### src/rtl/ifetch_queue.sv
// Instruction fetch stage: in-order word fetches into a small prefetch FIFO,
// a valid/ready handshake to decode, and redirects that flush the queue and
// drop any responses still in flight.
module ifetch_queue #(
  parameter int          DEPTH    = 4,
  parameter logic [31:0] RESET_PC = 32'h0000_0000
) (
  input  logic        clk,
  input  logic        reset,
  output logic        req_valid,
  input  logic        req_ready,
  output logic [31:0] req_addr,
  input  logic        resp_valid,
  input  logic [31:0] resp_data,
  output logic        instr_valid,
  input  logic        instr_ready,
  output logic [31:0] instr,
  output logic [31:0] instr_pc,
  input  logic        redirect_valid,
  input  logic [31:0] redirect_pc
);

  localparam int AW = $clog2(DEPTH);
  localparam int CW = AW + 1;

  logic [31:0]   fetch_pc;
  logic [31:0]   resp_pc;
  logic [31:0]   fifo_word [DEPTH];
  logic [31:0]   fifo_pc   [DEPTH];
  logic [AW-1:0] rd_ptr;
  logic [AW-1:0] wr_ptr;
  logic [CW-1:0] count;
  logic [CW-1:0] outstanding;
  logic [CW-1:0] drop_cnt;
  logic [CW:0]   credit_used;
  logic [31:0]   redirect_aligned;
  logic          issue;
  logic          push;
  logic          pop;

  // Everything queued, in flight, or waiting to be dropped consumes a credit.
  assign credit_used      = {1'b0, count} + {1'b0, outstanding} + {1'b0, drop_cnt};
  assign redirect_aligned = redirect_pc & ~32'h0000_0003;

  assign req_valid   = reset && !redirect_valid && (credit_used < (CW+1)'(DEPTH));
  assign req_addr    = fetch_pc;
  assign instr_valid = (count != '0);
  assign instr       = fifo_word[rd_ptr];
  assign instr_pc    = fifo_pc[rd_ptr];

  assign issue = req_valid && req_ready;
  assign push  = resp_valid && !redirect_valid && (drop_cnt == '0);
  assign pop   = instr_valid && instr_ready && !redirect_valid;

  always_ff @(posedge clk or negedge reset) begin
    if (!reset) begin
      fetch_pc    <= RESET_PC;
      resp_pc     <= RESET_PC;
      rd_ptr      <= '0;
      wr_ptr      <= '0;
      count       <= '0;
      outstanding <= '0;
      drop_cnt    <= '0;
      for (int i = 0; i < DEPTH; i++) begin
        fifo_word[i] <= '0;
        fifo_pc[i]   <= RESET_PC;
      end
    end else if (redirect_valid) begin
      // A response arriving in the redirect cycle is itself one of the dropped ones.
      count       <= '0;
      rd_ptr      <= wr_ptr;
      fetch_pc    <= redirect_aligned;
      resp_pc     <= redirect_aligned;
      drop_cnt    <= drop_cnt + outstanding - CW'(resp_valid);
      outstanding <= '0;
    end else begin
      if (issue) begin
        fetch_pc <= fetch_pc + 32'd4;
      end
      if (resp_valid && (drop_cnt != '0)) begin
        drop_cnt <= drop_cnt - CW'(1);
      end
      if (push) begin
        fifo_word[wr_ptr] <= resp_data;
        fifo_pc[wr_ptr]   <= resp_pc;
        wr_ptr            <= wr_ptr + AW'(1);
        resp_pc           <= resp_pc + 32'd4;
      end
      if (pop) begin
        rd_ptr <= rd_ptr + AW'(1);
      end
      case ({push, pop})
        2'b10:   count <= count + CW'(1);
        2'b01:   count <= count - CW'(1);
        default: count <= count;
      endcase
      case ({issue, push})
        2'b10:   outstanding <= outstanding + CW'(1);
        2'b01:   outstanding <= outstanding - CW'(1);
        default: outstanding <= outstanding;
      endcase
    end
  end

endmodule

### config.mk
export PLATFORM = ihp-sg13g2
export DESIGN_NAME = ifetch_queue
export DESIGN_NICKNAME = d
export VERILOG_FILES = /design/src/rtl/ifetch_queue.sv
export SDC_FILE = /design/constraint.sdc
export NUM_CORES = 1
export LEC_CHECK = 0
export ABC_AREA = 1
export BUFFER_PORTS_ARGS = -buffer_cell sg13g2_buf_2
export CAP_MARGIN = 0
export CORE_MARGIN = 35
export CORE_UTILIZATION = 35
export CTS_CLUSTER_SIZE = 4
export DETAILED_ROUTE_END_ITERATION = 8
export PLACE_DENSITY = 0.63
export SLEW_MARGIN = 15
export SYNTH_ARGS = -nofsm -noshare
export SYNTH_HDL_FRONTEND = slang
export SYNTH_SLANG_ARGS = --single-unit
### constraint.sdc
create_clock -name clk -period 2.95 [get_ports clk]
set_input_delay 0.59 -clock clk [delete_from_list [all_inputs] [get_ports clk]]
set_output_delay 0.59 -clock clk [all_outputs]
set_load 0.02 [all_outputs]
==> flow_summary.toml <==
[floorplanning]
die_y_um = 351
start_util_pct = 35.7
tapCellCount = 0
row_count = 73
die_w_um = 351
pin_count = 168
core_area_um2 = 77400
dieArea_um2 = 123000

[clock_network]
ctsLongestPathBuffers = 3
cts_made_buffers = 98
cts_tree = "built"
cts-root-buf = "buf_16"
h-tree-depth = 4
path_clk_slew_ns = 0.02
worstSkewPairLatency_ns = 0.32
clkSinkCount = 321

[global_route]
first_global_vias = 13900
grt.total_usage_pct = 6.46
antenna_found_initial = 0
grt_pass1_wl_mm = 94.3
grt_overflow_total = 0
grt_max_degree = 17

[pwr]
cellPowerDensity_nw_per_um2 = 559
intPower_mw = 14.8
max-vdd-ir-drop_mv = 8.67
total_power_mw = 19.6
p_seq_share_pct = 43.7
switching_power_mw = 4.79
p_leak_nw = 2900
comb_power_share_pct = 18.4
swShare_pct = 24.4
p_clk_share_pct = 37.9

[sta]
drv_fanout = 1
post-route-period-util_pct = 91.9
finalClockSkew_ns = 0.00803
drv_slew = 0
post-route-min-period_ns = 2.71
hold_viol_final = 0
setup_viol = 0
relSlewSlack_pct = 88.1
tightest_slew_ns = 0.298
fmax_mhz = 369

[detailed_routing]
num_vias = 13400
drt-initial-drc-count = 619
drc = 0
vias_per_cell = 6.28
wl_per_cell_um = 29.0
postRouteAntennaNets = 0
wl_mm = 61.9
first_pass_iters = 5

[yosys]
yosys-top-cells-area = "dfrbpq_1 57%, nand2_1 12%, o21ai_1 9.7%, a21oi_1 4.7%, a22oi_1 4.1%"
synth_top_area_share_pct = 57.0
synth_simple_gate_area_share_pct = 17.3
yosysWarnings = 1
yosysSeqAreaShare_pct = 57.0
post_synth_num_cell_types = 28
synth_compound_area_share_pct = 18.8
synth_mux_area_share_pct = 0
synth_xor_xnor_area_share_pct = 1.42
synth_common_cells = "468 x nand2_1, 321 x dfrbpq_1, 295 x o21ai_1, 144 x a21oi_1, 125 x buf_1"
netlist_instances = 1741
synth-seq-cells = 321
yosys.area.top_type = "dfrbpq_1"
ys.flop_type = "dfrbpq_1"
yosysMostFrequentCell = "nand2_1"
synth_comb_area_leader = "compound AO/OA/AOI/OAI gates"
synth_area_um2 = 27600
avgSynthCellArea_um2 = 15.9

[worst_setup_path]
crit_slowest_cell = "nand4_1"
worstSetupEndpointType = "flop"
crit_required_ns = 3.15
crit_type = "flop to flop"
crit_path_start_kind = "flop"
cp_data_arrival_time_ns = 2.91
crit_chain = "nand3_1 > nor3_2 > nand4_1 > nor3_2 > nand4_1 > nor3_2 > nand4_1 > buf_2 > nor3_2 > nand4_1 > nor2_1 > nand3_1 > buf_4 > o21ai_1 > nand3_1 > nand2_1"
max_stage_delay_ns = 0.28
path_buf_inv = 2
cp_max_fo = 5
cp_top_family = "simple AND/OR/NAND/NOR gates"

[placement]
dp_hpwl_mm = 46.8
routabilityCongestion = 0.539
io_buffers = 161

[cells_and_area]
fin_nets = 2189
drive_above_1_share_pct = 14.1
area_growth_pct = 27.1
fillers = 4513
antenna_cells = 0
multi_input_area_um2 = 10400
final_core_util_pct = 45.4
ff_latch_area_um2 = 15700

[min_path]
min_path_type = "flop to flop"

[flow_run]
cap_violations = 0

[outcome]
outcome = "finished with violations"
violations = "max-fanout violations"
==> cells in the final DEF, fill, tap and decap left out, types with 59 or more instances in the layout <==
master	n
buf_1	228
nand3_1	59
o21ai_1	295
a22oi_1	105
a21oi_1	144
inv_1	105
buf_16	113
nand2_1	468
dfrbpq_1	321
buf_2	167
==> path summary, 6_finish.rpt <==
| kind | from | end | slack, ns | cells after the start |
|---|---|---|---|---|
| worst max-delay path | resp_pc[3] | resp_pc[29] | 0.24 | 16 |
| worst min-delay path | fifo_word[56] | fifo_word[56] | 0.28 | 2 |
| worst max register to register | resp_pc[3] | resp_pc[29] | 0.24 | 16 |
| worst min register to register | fifo_word[56] | fifo_word[56] | 0.28 | 2 |
| max in group asynchronous | reset | fifo_word[100] | 1.21 | 6 |
| min in group asynchronous | reset | resp_pc[23] | 0.68 | 2 |
==> repair_timing <==
| action | CTS | global route |
|---|---|---|
| setup buffers | 0 | 6 |
| hold buffers | 0 | 0 |
| setup endpoints to repair | 0 | 6 |
| resized for setup | 0 | 0 |
==> metal layers <==
| layer | wire length (um) | GRT usage [%] | up-vias |
|---|---|---|---|
| Metal5 | 6 | 0 | - |
| Metal4 | 800 | 0.0343 | 2 |
| Metal1 | - | - | 6923 |
| Metal2 | 29600 | 13.8 | 6281 |
| Metal3 | 31500 | 12.1 | 186 |
==> worst min-delay path: stages (launching register included) <==
cell and delay, ns:
dfrbpq_1 0.17, nand2_1 0.04, o21ai_1 0.04
==> power groups by stage <==
stage	Clock, mW	Sequential (mW)	Combinational, mW
after floorplan	0	8.45	2.23
after global placement	0	8.55	3.59
after detailed placement	0	8.59	3.66
after CTS	7.48	8.56	3.69
after global routing	7.68	8.67	4.10
final	7.43	8.56	3.62
==> state kept, by name, indices dropped and copies added (netlist names) <==
name         count
fifo_word      128
rd_ptr           2
outstanding      3
req_addr        30
drop_cnt         3
fifo_pc        120
wr_ptr           2
resp_pc         30
count            3
==> layout make-up <==
cell class	count	area share (%)
Multi-Input combinational cell	1188	29.5
Sequential cell	321	44.8
Clock buffer	113	14.6
Timing Repair Buffer	402	9.32
Tie cell	4	0.0827
Clock inverter	2	0.0362
Inverter	104	1.61
==> through the flow <==
stage                     worst slack (ns)  setup TNS, ns  instances  hold WS [ns]  cell area (um2)
after detailed placement             0.310              0       2013         0.281            29900
after floorplan                      0.613              0       1744         0.268            27600
after global placement               0.364              0       2013         0.277            29900
after CTS                            0.211              0       2128         0.287            35000
after global routing               -0.0295        -0.0295       2134         0.296            35100
final                                0.239              0       2134         0.283            35100
==> cells by family after synthesis <==
| group | Yosys count |
|---|---|
| flip-flops | 321 |
| AO/OA/AOI/OAI | 549 |
| other | 1 |
| AND/OR/NAND/NOR | 612 |
| XOR/XNOR | 27 |
| buffers and inverters | 231 |
No activity file was read; power rests on OpenSTA's default activity.
